$ cat src/rtl/neuron_pkg.sv
`timescale 1ns/1ps
// Shared definitions for the neuron accumulation controller.
// Holds default widths, signed saturation limits, FSM state encodings
// and the signed-overflow helper used when capturing adder sums.
package neuron_pkg;

    localparam int ACC_W_DEF  = 16;
    localparam int TERM_W_DEF = 8;
    localparam int CNT_W_DEF  = 8;

    // Saturation limits for the default 16b accumulator.
    localparam logic signed [ACC_W_DEF-1:0] ACC_MAX = 16'sh7FFF;
    localparam logic signed [ACC_W_DEF-1:0] ACC_MIN = 16'sh8000;

    typedef logic [2:0] state_t;

    localparam state_t ST_IDLE    = 3'd0;
    localparam state_t ST_LOAD    = 3'd1;
    localparam state_t ST_ISSUE   = 3'd2;
    localparam state_t ST_WAIT    = 3'd3;
    localparam state_t ST_CAPTURE = 3'd4;
    localparam state_t ST_DONE    = 3'd5;

    // Signed add overflows when both operands share a sign and the sum does not.
    function automatic logic add_ovf(input logic a_msb, input logic b_msb, input logic s_msb);
        return (a_msb == b_msb) && (s_msb != a_msb);
    endfunction

endpackage

$ cat src/rtl/neuron_accum_ctrl.sv
`timescale 1ns/1ps
// Purpose : sequences an external registered signed adder to accumulate bias + N terms,
//           with optional saturation, and presents the 16b pre-activation result.
// Latency : start -> o_out_valid = 2 + N*(ADD_LAT+2) cycles; one term per ADD_LAT+2 cycles.
// Backpr. : o_term_ready only in ISSUE; result held in DONE until i_out_ready; start ignored while busy.
// Ports   : i_clk/i_rst (sync, active high); i_start/i_bias/i_num_terms op request;
//           i_term_valid/i_term_data/o_term_ready term stream; o_add_in1/o_add_in2/i_add_sum/
//           i_add_carry adder interface; o_busy, o_out_valid/o_out_data/i_out_ready result,
//           o_sat_flag overflow indicator valid with o_out_valid.
module neuron_accum_ctrl
    import neuron_pkg::*;
#(
    parameter int ACC_W    = ACC_W_DEF,
    parameter int TERM_W   = TERM_W_DEF,
    parameter int CNT_W    = CNT_W_DEF,
    parameter int ADD_LAT  = 1,
    parameter bit SATURATE = 1'b1
) (
    input  logic              i_clk,
    input  logic              i_rst,
    input  logic              i_start,
    input  logic [ACC_W-1:0]  i_bias,
    input  logic [CNT_W-1:0]  i_num_terms,
    input  logic              i_term_valid,
    input  logic [TERM_W-1:0] i_term_data,
    output logic              o_term_ready,
    output logic [ACC_W-1:0]  o_add_in1,
    output logic [TERM_W-1:0] o_add_in2,
    input  logic [ACC_W-1:0]  i_add_sum,
    input  logic              i_add_carry,
    output logic              o_busy,
    output logic              o_out_valid,
    output logic [ACC_W-1:0]  o_out_data,
    input  logic              i_out_ready,
    output logic              o_sat_flag
);

    localparam int WAIT_W = (ADD_LAT > 1) ? $clog2(ADD_LAT) : 1;

    localparam logic [ACC_W-1:0] SAT_MAX = {1'b0, {(ACC_W-1){1'b1}}};
    localparam logic [ACC_W-1:0] SAT_MIN = {1'b1, {(ACC_W-1){1'b0}}};

    state_t              r_state;
    logic [ACC_W-1:0]    r_acc;
    logic [CNT_W-1:0]    r_remain;
    logic [WAIT_W-1:0]   r_wait;
    logic [ACC_W-1:0]    r_add_in1;
    logic [TERM_W-1:0]   r_add_in2;
    logic                r_busy;
    logic                r_out_valid;
    logic [ACC_W-1:0]    r_out_data;
    logic                r_sat_flag;

    logic                w_handshake;
    logic                w_ovf;
    logic [ACC_W-1:0]    w_capture;
    logic                w_unused;

    // Carry is only observed for debug; overflow comes from sign bits.
    assign w_unused = i_add_carry;

    assign o_term_ready = (r_state == ST_ISSUE);
    assign w_handshake  = i_term_valid && o_term_ready;

    // Operands are held in r_add_in1/2 through WAIT, so they still describe the sum in CAPTURE.
    assign w_ovf = add_ovf(r_add_in1[ACC_W-1], r_add_in2[TERM_W-1], i_add_sum[ACC_W-1]);

    always_comb begin
        w_capture = i_add_sum;
        if (w_ovf && SATURATE) begin
            w_capture = r_add_in1[ACC_W-1] ? SAT_MIN : SAT_MAX;
        end
    end

    always_ff @(posedge i_clk) begin
        if (i_rst) begin
            r_state     <= ST_IDLE;
            r_acc       <= '0;
            r_remain    <= '0;
            r_wait      <= '0;
            r_add_in1   <= '0;
            r_add_in2   <= '0;
            r_busy      <= 1'b0;
            r_out_valid <= 1'b0;
            r_out_data  <= '0;
            r_sat_flag  <= 1'b0;
        end else begin
            case (r_state)
                ST_IDLE: begin
                    if (i_start) begin
                        r_acc    <= i_bias;
                        r_remain <= i_num_terms;
                        r_busy   <= 1'b1;
                        r_state  <= ST_LOAD;
                    end
                end
                ST_LOAD: begin
                    r_state <= (r_remain == '0) ? ST_DONE : ST_ISSUE;
                end
                ST_ISSUE: begin
                    if (w_handshake) begin
                        r_add_in1 <= r_acc;
                        r_add_in2 <= i_term_data;
                        r_wait    <= WAIT_W'(ADD_LAT - 1);
                        r_state   <= ST_WAIT;
                    end
                end
                ST_WAIT: begin
                    if (r_wait == '0) begin
                        r_state <= ST_CAPTURE;
                    end else begin
                        r_wait <= r_wait - WAIT_W'(1);
                    end
                end
                ST_CAPTURE: begin
                    // A saturated value becomes the next operand; no later wrap recovery.
                    r_acc      <= w_capture;
                    r_sat_flag <= r_sat_flag | w_ovf;
                    r_remain   <= r_remain - CNT_W'(1);
                    r_state    <= (r_remain == CNT_W'(1)) ? ST_DONE : ST_ISSUE;
                end
                ST_DONE: begin
                    // out_valid rises one cycle after entering DONE; start is not looked at here.
                    if (r_out_valid && i_out_ready) begin
                        r_out_valid <= 1'b0;
                        r_busy      <= 1'b0;
                        r_sat_flag  <= 1'b0;
                        r_state     <= ST_IDLE;
                    end else begin
                        r_out_valid <= 1'b1;
                        r_out_data  <= r_acc;
                    end
                end
                default: begin
                    r_state <= ST_IDLE;
                end
            endcase
        end
    end

    assign o_add_in1   = r_add_in1;
    assign o_add_in2   = r_add_in2;
    assign o_busy      = r_busy;
    assign o_out_valid = r_out_valid;
    assign o_out_data  = r_out_data;
    assign o_sat_flag  = r_sat_flag;

endmodule

$ cat config.mk
export PLATFORM = ihp-sg13g2
export DESIGN_NAME = neuron_accum_ctrl
export DESIGN_NICKNAME = d
export VERILOG_FILES = /design/src/rtl/neuron_pkg.sv /design/src/rtl/neuron_accum_ctrl.sv
export SDC_FILE = /design/constraint.sdc
export NUM_CORES = 1
export LEC_CHECK = 0
export BUFFER_PORTS_ARGS = -buffer_cell sg13g2_buf_2
export CELL_PAD_IN_SITES_DETAIL_PLACEMENT = 1
export CELL_PAD_IN_SITES_GLOBAL_PLACEMENT = 2
export CORE_MARGIN = 25
export CORE_UTILIZATION = 37
export DETAILED_ROUTE_END_ITERATION = 12
export PLACE_DENSITY = 0.83
export SLEW_MARGIN = 20
export SYNTH_ARGS = -nofsm -noshare
export SYNTH_HDL_FRONTEND = slang
export SYNTH_SLANG_ARGS = --single-unit
$ cat constraint.sdc
create_clock -name i_clk -period 2.8 [get_ports i_clk]
set_clock_uncertainty 0.05 [all_clocks]
set_input_delay 0.14 -clock i_clk [delete_from_list [all_inputs] [get_ports i_clk]]
set_output_delay 0.14 -clock i_clk [all_outputs]
set_load 0.01 [all_outputs]
==> qor.txt, run 1 <==
Initial antenna violation count - 0
Setup crit end - r_acc[13]
Dpl hpwl - 13.0 mm
Die Ht - 184 um
RSZ-0062 raised after global routing - no
Post_cts resized - 0
Worst EP arrival - 1.79 ns
Most numerous cell in the Yosys netlist - nand2_1
Detail Route Antenna Nets - 0
CP cell instances - buf_1, nor2b_2, nand2_2, buf_1, buf_1, nor3_1, o21ai_1
DP Area - 7960 sq um
Fin area - 8670 sq um
Fin util - 49.1%
Ports - 98
Flop-to-flop setup slack - 1.17 ns
Placed Instances - 593
DR WL Metal4 - 62 um
Main flop type after synthesis - dfrbpq_1
Largest area contributor in the netlist - dfrbpq_1
TritonCTS clock tree - built
Failing checks - fanout limit
Crit path from - r_state[2]
Yosys reg bits - 70
Layout area overhead - 30.0%
Period utilisation layout - 58.1%
Vias in the first global route - 3780
CP Launch Type - register
Kind of critical path - reg2reg
Total GRT Usage - 6.76%
Max-fanout violation count - 1
First-pass GRT wire length - 25.6 mm
Metal3 routed wirelength - 7.68 mm
Max Used Layer - Metal4
Mean Syn Cell Area - 15.9 sq um
Max clock buf depth - 2
Peak supply drop - 0.00448 V
RR Endpoint - r_acc[13]
Worst endpoint required time - 2.96 ns
Critical Path Slowest Stage Cell - nor2b_2
Clock root cell - buf_4
PortBufs - 96
Worst-Skew Late Latency - 0.33 ns
Synth warn - 1
Final Hold Fails - 0
Clock buffer count from CTS - 17
Max Slew Vio Count - 0
Wire per inst - 25.8 um
Num Clock Sinks - 70
GPL Wtd Cong - 0.525
Area share of the leading cell type in the synthesized netlist - 51.4%
H-tree depth - 4
Drt total wl - 16.4 mm
Tapcell count - 0
Vias/cell - 5.27
Vias - 3350
GR Overflow Total - 0
P per Cell Area - 334 nW/um^2
Seq/Total Area, Yosys - 51.4%
Die Wd - 184 um
FF-to-FF path depth - 7
N_diodes - 0
Core area - 17700 sq um
Drt first pass iters - 4
Fin crit period - 1.63 ns
Clock slew at reported path FFs - 0.03 ns
Worst Hold Class - in2reg
Worst-path fanout max - 8
Mapped cell area - 6670 sq um
Relative slew slack - 85.8%
Top post-synthesis cells by count - 85 x nand2_1, 70 x dfrbpq_1, 48 x a21oi_1
Largest net degree at the start of global routing - 17
Max incr delay on CP - 0.25 ns
Rows - 35
Peak Freq - 0.614 GHz
Area contributors post-synth - dfrbpq_1 51%, nand2_1 9.3%, a21oi_1 6.5%, o21ai_1 6.4%, nor3_2 2.9%
WL Metal2 - 8.70 mm
FF-to-FF Start - r_state[2]
Worst-Margin Slew - 0.355 ns
Non-filler cells, final - 636
Status - complete, but fails checks
Nets@finish - 682
Initial Utilization - 37.8%
Cell mode on critical path - buf_1
CP Capture Type - register
Die area - 33900 sq um
Drt initial violations - 146
DRC violations left - 0
Setup TNS - 0 ns
Synth unique cells - 32
Share of cells above drive strength 1 - 20.6%
Mapped Cells - 419
Setup Viol. Count Final - 0
P_leak - 540 nW
# Max-Cap Violations - 0
metrics by stage:
stage	worst slack [ns]	hold slack, ns	power, W
after floorplan	1.79	0.196	0.00199
after global placement	1.21	0.230	0.00214
after detailed placement	1.19	0.235	0.00215
after CTS	1.17	0.00615	0.00291
after global routing	1.05	0.0187	0.00303
final	1.17	0.0318	0.00289
cell usage in the layout (no fill, tap or decap), types with 2 or more instances in the layout:
master         count
a221oi_1           6
dlygate4sd3_1     16
inv_1             22
buf_1             41
or2_1             15
nand2_2            2
dfrbpq_1          70
and2_1            19
nor2_1            12
buf_8             16
a22oi_1            5
nand3_1           17
nor2b_2            2
nand3b_1           4
nand4_1            3
o21ai_1           47
tiehi             70
nor3_2            12
and3_1             3
a21oi_1           48
nor4_1             4
nand2b_1           3
nor3_1            10
buf_2             96
nand2_1           85
flip-flops by register name, indices dropped and copies added, names as in the netlist:
signal       cells
o_add_in2        8
r_state          3
o_busy           1
r_remain         8
o_out_data      16
o_out_valid      1
r_acc           16
o_add_in1       16
o_sat_flag       1
worst min path at each step:
stage,startpoint,to,cells past startpoint
after floorplan,i_term_data[0],o_add_in2[0],2
after global placement,i_rst,r_state[2],2
after detailed placement,i_rst,r_state[2],2
after CTS,i_num_terms[6],r_remain[6],3
after global routing,i_bias[15],r_acc[15],3
final,i_bias[15],r_acc[15],3
report_power, final:
part           total, W  switching (W)  internal (W)
registers       0.00161      0.0000759       0.00154
logic          0.000534       0.000323      0.000211
clock network  0.000745       0.000303      0.000441
cell families (layout without fill, tap and decap cells):
group / Yosys count / count (layout) / synth area share [%]
compound gates: 107 / 107 / 15.2
xor+xnor: 1 / 1 / 0.218
buf+inv: 44 / 192 / 6.61
flops: 70 / 70 / 51.4
mux: 1 / 1 / 0.272
other cells: 1 / 70 / 0.109
simple gates: 195 / 195 / 26.1
routing by layer:
layer   global-route usage (%)  vias to the layer above
Metal3                    11.2                       12
Metal1                       -                     1842
Metal2                    16.4                     1496
Metal4                       0                        0
Metal5                       0                        -
layout make-up:
type	count	area, sq um
clock buffers	17	392
clock inverters	10	54.4
inverters	12	65.3
tie cells	70	508
flip-flops and latches	70	3430
multi-input cells	304	2790
repair buffers	153	1430
fillers	1282	8980
critical path: cells and delay by family (launching register included):
family | cells | cell delay (ns)
buffers and inverters | 3 | 0.61
AOI/OAI and AO/OA | 1 | 0.09
and+or+nand+nor | 3 | 0.56
DFF | 1 | 0.22
timing repair:
action | 4_1_cts | 5_1_grt
setup buffers | 0 | 0
hold endpoints to repair | 15 | 1
hold buffers | 15 | 1
Power figures use the tool's default switching activity.
==> inputs of run 2 (changes only) <==
- CORE_UTILIZATION: 37 -> 31
- PLACE_DENSITY: 0.83 -> 0.74
- clock period: 2.8 -> 1.41 ns (I/O delays scaled with it)
==> qor.txt, run 2 (synthesized netlist as in run 1, its figures left out) <==
FF-to-FF Start - r_state[2]
Period utilisation layout - 87.8% (+30 points)
Filler cell count - 1485 (+16%)
Clock buffer count from CTS - 17 (unchanged)
Setup Viol. Count Final - 0 (unchanged)
Vias/cell - 5.31 (+0.80%)
Layout area overhead - 38.7%
Vias - 3467 (+3.5%)
Multi-input gate area - 2790 sq um (unchanged)
Die Wd - 197 um (+6.7%)
Num Clock Sinks - 70 (unchanged)
Worst-Skew Late Latency - 0.29 ns (-0.04 ns)
Peak supply drop - 0.0138 V (+210%)
Commonest cells after routing, fill and taps aside - 98 x buf_2, 85 x nand2_1, 70 x dfrbpq_1, 70 x tiehi
Share of cells above drive strength 1 - 20.8% (+0.23 points)
Sequential cell area - 3430 sq um (unchanged)
Max-fanout violation count - 1 (unchanged)
Max Slew Vio Count - 0 (unchanged)
First-pass GRT wire length - 26.2 mm (+2.1%)
Wire per inst - 26.5 um (+2.7%)
P per Cell Area - 734 nW/um^2 (+120%)
Failing checks - fanout limit
Initial antenna violation count - 0 (unchanged)
Drt first pass iters - 4 (unchanged)
Relative slew slack - 84.2% (-1.6 points)
Kind of critical path - reg2reg
Max clock buf depth - 2 (unchanged)
Ports - 98 (unchanged)
Fin util - 44.1% (-5.0 points)
Tapcell count - 0 (unchanged)
RR Endpoint - o_out_data[12]
Final Hold Fails - 0 (unchanged)
Dpl hpwl - 13.9 mm (+6.7%)
Worst-path fanout max - 8 (unchanged)
Clock root cell - buf_8
GPL Wtd Cong - 0.520 (-0.82%)
N_diodes - 0 (unchanged)
Worst Hold Class - in2reg
Nets@finish - 699 (+2.5%)
H-tree depth - 4 (unchanged)
DRC violations left - 0 (unchanged)
Crit path from - r_state[2]
Peak Freq - 0.807 GHz (+31%)
Fin crit period - 1.24 ns (-0.389 ns)
TritonCTS clock tree - built
Core area - 21000 sq um (+19%)
Die Ht - 197 um (+6.7%)
Drt initial violations - 134 (-8.2%)
Detail Route Antenna Nets - 0 (unchanged)
Worst EP arrival - 1.35 ns (-0.44 ns)
Worst-Margin Slew - 0.395 ns (+0.0401 ns)
Initial Utilization - 31.8% (-6.0 points)
Flop-to-flop setup slack - 0.17 ns (-1.00 ns)
Hold Slack - 0.0102 ns (-0.0216 ns)
Clock slew at reported path FFs - 0.03 ns (about the same)
GR Overflow Total - 0 (unchanged)
CP Capture Type - register
RSZ-0062 raised after global routing - no
Drt total wl - 17.3 mm (+5.4%)
Commonest non-fill, non-tap cell in the layout - buf_2
FF-to-FF path depth - 6 (-1)
# Max-Cap Violations - 0 (unchanged)
P_leak - 726 nW (+34%)
Setup crit end - o_out_data[12]
Vias in the first global route - 3831 (+1.3%)
Largest net degree at the start of global routing - 17 (unchanged)
Rows - 38 (+8.6%)
Total GRT Usage - 6.05% (-0.70 points)
Worst endpoint required time - 1.52 ns (-1.44 ns)
Die area - 38700 sq um (+14%)
CP Launch Type - register
Status - complete, but fails checks
Setup TNS - 0 ns (unchanged)
PortBufs - 96 (unchanged)
==> run 2: changes by cell type in the layout (fill, tap and decap cells not counted), sizes merged <==
cell / previous run / this run
buf: 154 / 166
dlygate4sd3: 16 / 21
==> run 2: worst min path at each step <==
| stage | startpoint | to | slack [ns] | cells after the start |
|---|---|---|---|---|
| finish | i_num_terms[1] | r_remain[1] | 0.01 | 4 |
| detailed placement | i_term_data[1] | o_add_in2[1] | 0.20 | 3 |
| floorplan | i_term_data[0] | o_add_in2[0] | 0.13 | 2 |
| CTS | i_num_terms[1] | r_remain[1] | 0.001 | 4 |
| global route | i_bias[4] | r_acc[4] | 0.01 | 4 |
| global placement | i_term_data[4] | o_add_in2[4] | 0.19 | 3 |
==> run 2: timing repair <==
item / CTS / global route
setup buffers: 0 / 1
endpoints found under the hold margin: 22 / 0
setup endpoints to repair: 0 / 1
hold buffers: 21 / 0
gates resized for setup: 0 / 0
==> run 2: power by group <==
part	internal [W]	switching [W]
registers	0.00306	0.000165
logic	0.000483	0.000646
clock network	0.00172	0.000721
==> run 2: metal layers <==
metal	vias up	GRT usage (%)	share of wire [%]	routed length, um
Metal1	1878	-	-	-
Metal2	1573	14.5	53	9210
Metal3	16	10.2	47	8060
Metal4	0	0	0.32	55
Metal5	-	0	0	0
==> run 2: stage by stage <==
step | instances | total power [W] | instance area [sq um] | setup slack, ns
floorplan | 488 | 0.00396 | 7170 | 0.403
detailed placement | 604 | 0.00434 | 8080 | 0.121
global route | 653 | 0.00708 | 9250 | 0.0229
CTS | 652 | 0.00684 | 9220 | 0.0922
finish | 653 | 0.00679 | 9250 | 0.171
global placement | 604 | 0.00432 | 8080 | 0.136
==> run 2: area by class of cell <==
class	count	share of cell area [%]
Timing Repair Buffer	170	17.9
Clock inverter	10	0.589
Multi-Input combinational cell	304	30.2
Sequential cell	70	37.1
Tie cell	70	5.49
Inverter	12	0.706
Clock buffer	17	8.10
==> run 2: critical path, cell delays in order (launching register included) <==
cell and delay (ns):
dfrbpq_1 0.25, nand3b_1 0.18, nor2b_1 0.20, buf_8 0.14, buf_2 0.12, nand2_1 0.08, a21oi_1 0.08
==> inputs of run 3 (changes only) <==
- clock period: 1.41 -> 1 ns (I/O delays scaled with it)
==> qor.txt, run 3 (synthesized netlist as in run 1, its figures left out) <==
Status - complete, but fails checks
Failing checks - fanout limit, setup timing
Worst-Margin Slew - 0.213 ns (-0.182 ns)
Fin crit period - 1.06 ns (-0.179 ns)
Share of cells above drive strength 1 - 36.6% (+16 points)
Largest net degree at the start of global routing - 17 (unchanged)
CP Launch Type - register
GR Overflow Total - 0 (unchanged)
Dpl hpwl - 14.5 mm (+4.1%)
Clock buffer count from CTS - 17 (unchanged)
Relative slew slack - 91.5% (+7.3 points)
Vias/cell - 5.17 (-2.6%)
Setup Viol. Count Final - 14 (+14)
Die Wd - 197 um (unchanged)
Worst Hold Class - in2reg
Wire per inst - 26.9 um (+1.4%)
Non-filler cells, final - 713 (+9.2%)
Peak Freq - 0.944 GHz (+17%)
Tapcell count - 0 (unchanged)
Clock slew at reported path FFs - 0.03 ns (about the same)
Commonest cells after routing, fill and taps aside - 122 x buf_2, 70 x tiehi, 63 x dfrbpq_1
TritonCTS clock tree - built
Total GRT Usage - 6.53% (+0.48 points)
Die Ht - 197 um (unchanged)
Final Worst Setup Slack - -0.0591 ns (-0.231 ns)
Worst-Skew Late Latency - 0.29 ns (about the same)
First-pass GRT wire length - 28.2 mm (+7.7%)
CP Capture Type - register
Multi-input gate area - 3090 sq um (+11%)
Placed Instances - 629 (+4.1%)
Nets@finish - 759 (+8.6%)
Filler cell count - 1435 (-3.4%)
DRC violations left - 0 (unchanged)
Pre-CTS setup slack - -0.0979 ns (-0.219 ns)
Num Clock Sinks - 70 (unchanged)
# Max-Cap Violations - 0 (unchanged)
Die area - 38700 sq um (unchanged)
Peak supply drop - 0.0100 V (-28%)
Kind of critical path - reg2reg
Ports - 98 (unchanged)
Vias - 3688 (+6.4%)
Drt total wl - 19.2 mm (+11%)
Max clock buf depth - 2 (unchanged)
Detail Route Antenna Nets - 0 (unchanged)
Worst EP arrival - 1.16 ns (-0.19 ns)
Worst-path fanout max - 7 (-1)
Initial antenna violation count - 0 (unchanged)
Core area - 21000 sq um (unchanged)
PortBufs - 96 (unchanged)
N_diodes - 0 (unchanged)
Period utilisation layout - 106% (+18 points)
Drt initial violations - 197 (+47%)
Max-fanout violation count - 1 (unchanged)
Rows - 38 (unchanged)
Sequential cell area - 3440 sq um (+0.37%)
Worst endpoint required time - 1.11 ns (-0.41 ns)
Final Hold Fails - 0 (unchanged)
P per Cell Area - 983 nW/um^2 (+34%)
H-tree depth - 4 (unchanged)
Max Slew Vio Count - 0 (unchanged)
P_leak - 660 nW (-9.2%)
RSZ-0062 raised after global routing - yes
Commonest non-fill, non-tap cell in the layout - buf_2
Drt first pass iters - 4 (unchanged)
Vias in the first global route - 4058 (+5.9%)
Initial Utilization - 31.8% (unchanged)
Clock root cell - buf_8
Layout area overhead - 60.9%
GPL Wtd Cong - 0.522 (+0.27%)
[run 3: worst paths after layout]
check | from | to | slack [ns] | depth (start not counted)
worst min register to register | o_add_in1[4] | o_add_in1[4] | 0.25 | 2
worst max-delay path | r_remain[0] | r_remain[3] | -0.06 | 5
worst max register to register | r_remain[0] | r_remain[3] | -0.06 | 5
worst min-delay path | i_add_sum[12] | r_acc[12] | 0.01 | 4
[run 3: layout make-up]
| type | instances | area share [%] |
|---|---|---|
| tie cells | 70 | 4.74 |
| multi-input cells | 304 | 28.8 |
| clock buffers | 17 | 6.99 |
| inverters | 12 | 0.626 |
| flip-flops and latches | 70 | 32.1 |
| clock inverters | 10 | 0.507 |
| repair buffers | 230 | 26.3 |
[run 3: metal layers]
metal   up-vias  share of wire [%]  routed length (um)  global-route usage (%)
Metal2     1648                 53               10200                    16.0
Metal1     2002                  -                   -                       -
Metal3       38                 45                8620                    10.7
Metal4        0                1.7                 327                       0
Metal5        -                  0                   0                       0
[run 3: timing repair]
item / 4_1_cts / 5_1_grt
setup buffers: 14 / 10
gates resized for setup: 18 / 105
hold endpoints to repair: 36 / 1
hold buffers: 33 / 1
gates cloned: 0 / 0
pin swaps: 5 / 73
endpoints found under the setup margin: 55 / 67
[run 3: through the flow]
| step | setup TNS [ns] | instance area (sq um) | util [%] | power, W | hold slack [ns] |
|---|---|---|---|---|---|
| after floorplan | 0 | 7170 | - | 0.00559 | 0.106 |
| after global placement | -1.54 | 8480 | 40.4 | 0.00637 | 0.173 |
| after detailed placement | -2.18 | 8480 | 40.4 | 0.00642 | 0.176 |
| after CTS | -0.130 | 10000 | 47.9 | 0.0102 | 0.000256 |
| after global routing | -2.46 | 10700 | 51.2 | 0.0110 | 0.00494 |
| final | -0.356 | 10700 | 51.2 | 0.0105 | 0.0120 |
[run 3: critical path, stage by stage (launching register included)]
cell,delay (ns)
dfrbpq_2,0.22
nor3_2,0.17
buf_2,0.13
nand4_1,0.13
o21ai_1,0.09
a221oi_1,0.12
[run 3: where the power goes]
part	switching, W	internal [W]
Combinational	0.00115	0.00136
Sequential	0.000265	0.00433
Clock	0.00103	0.00242
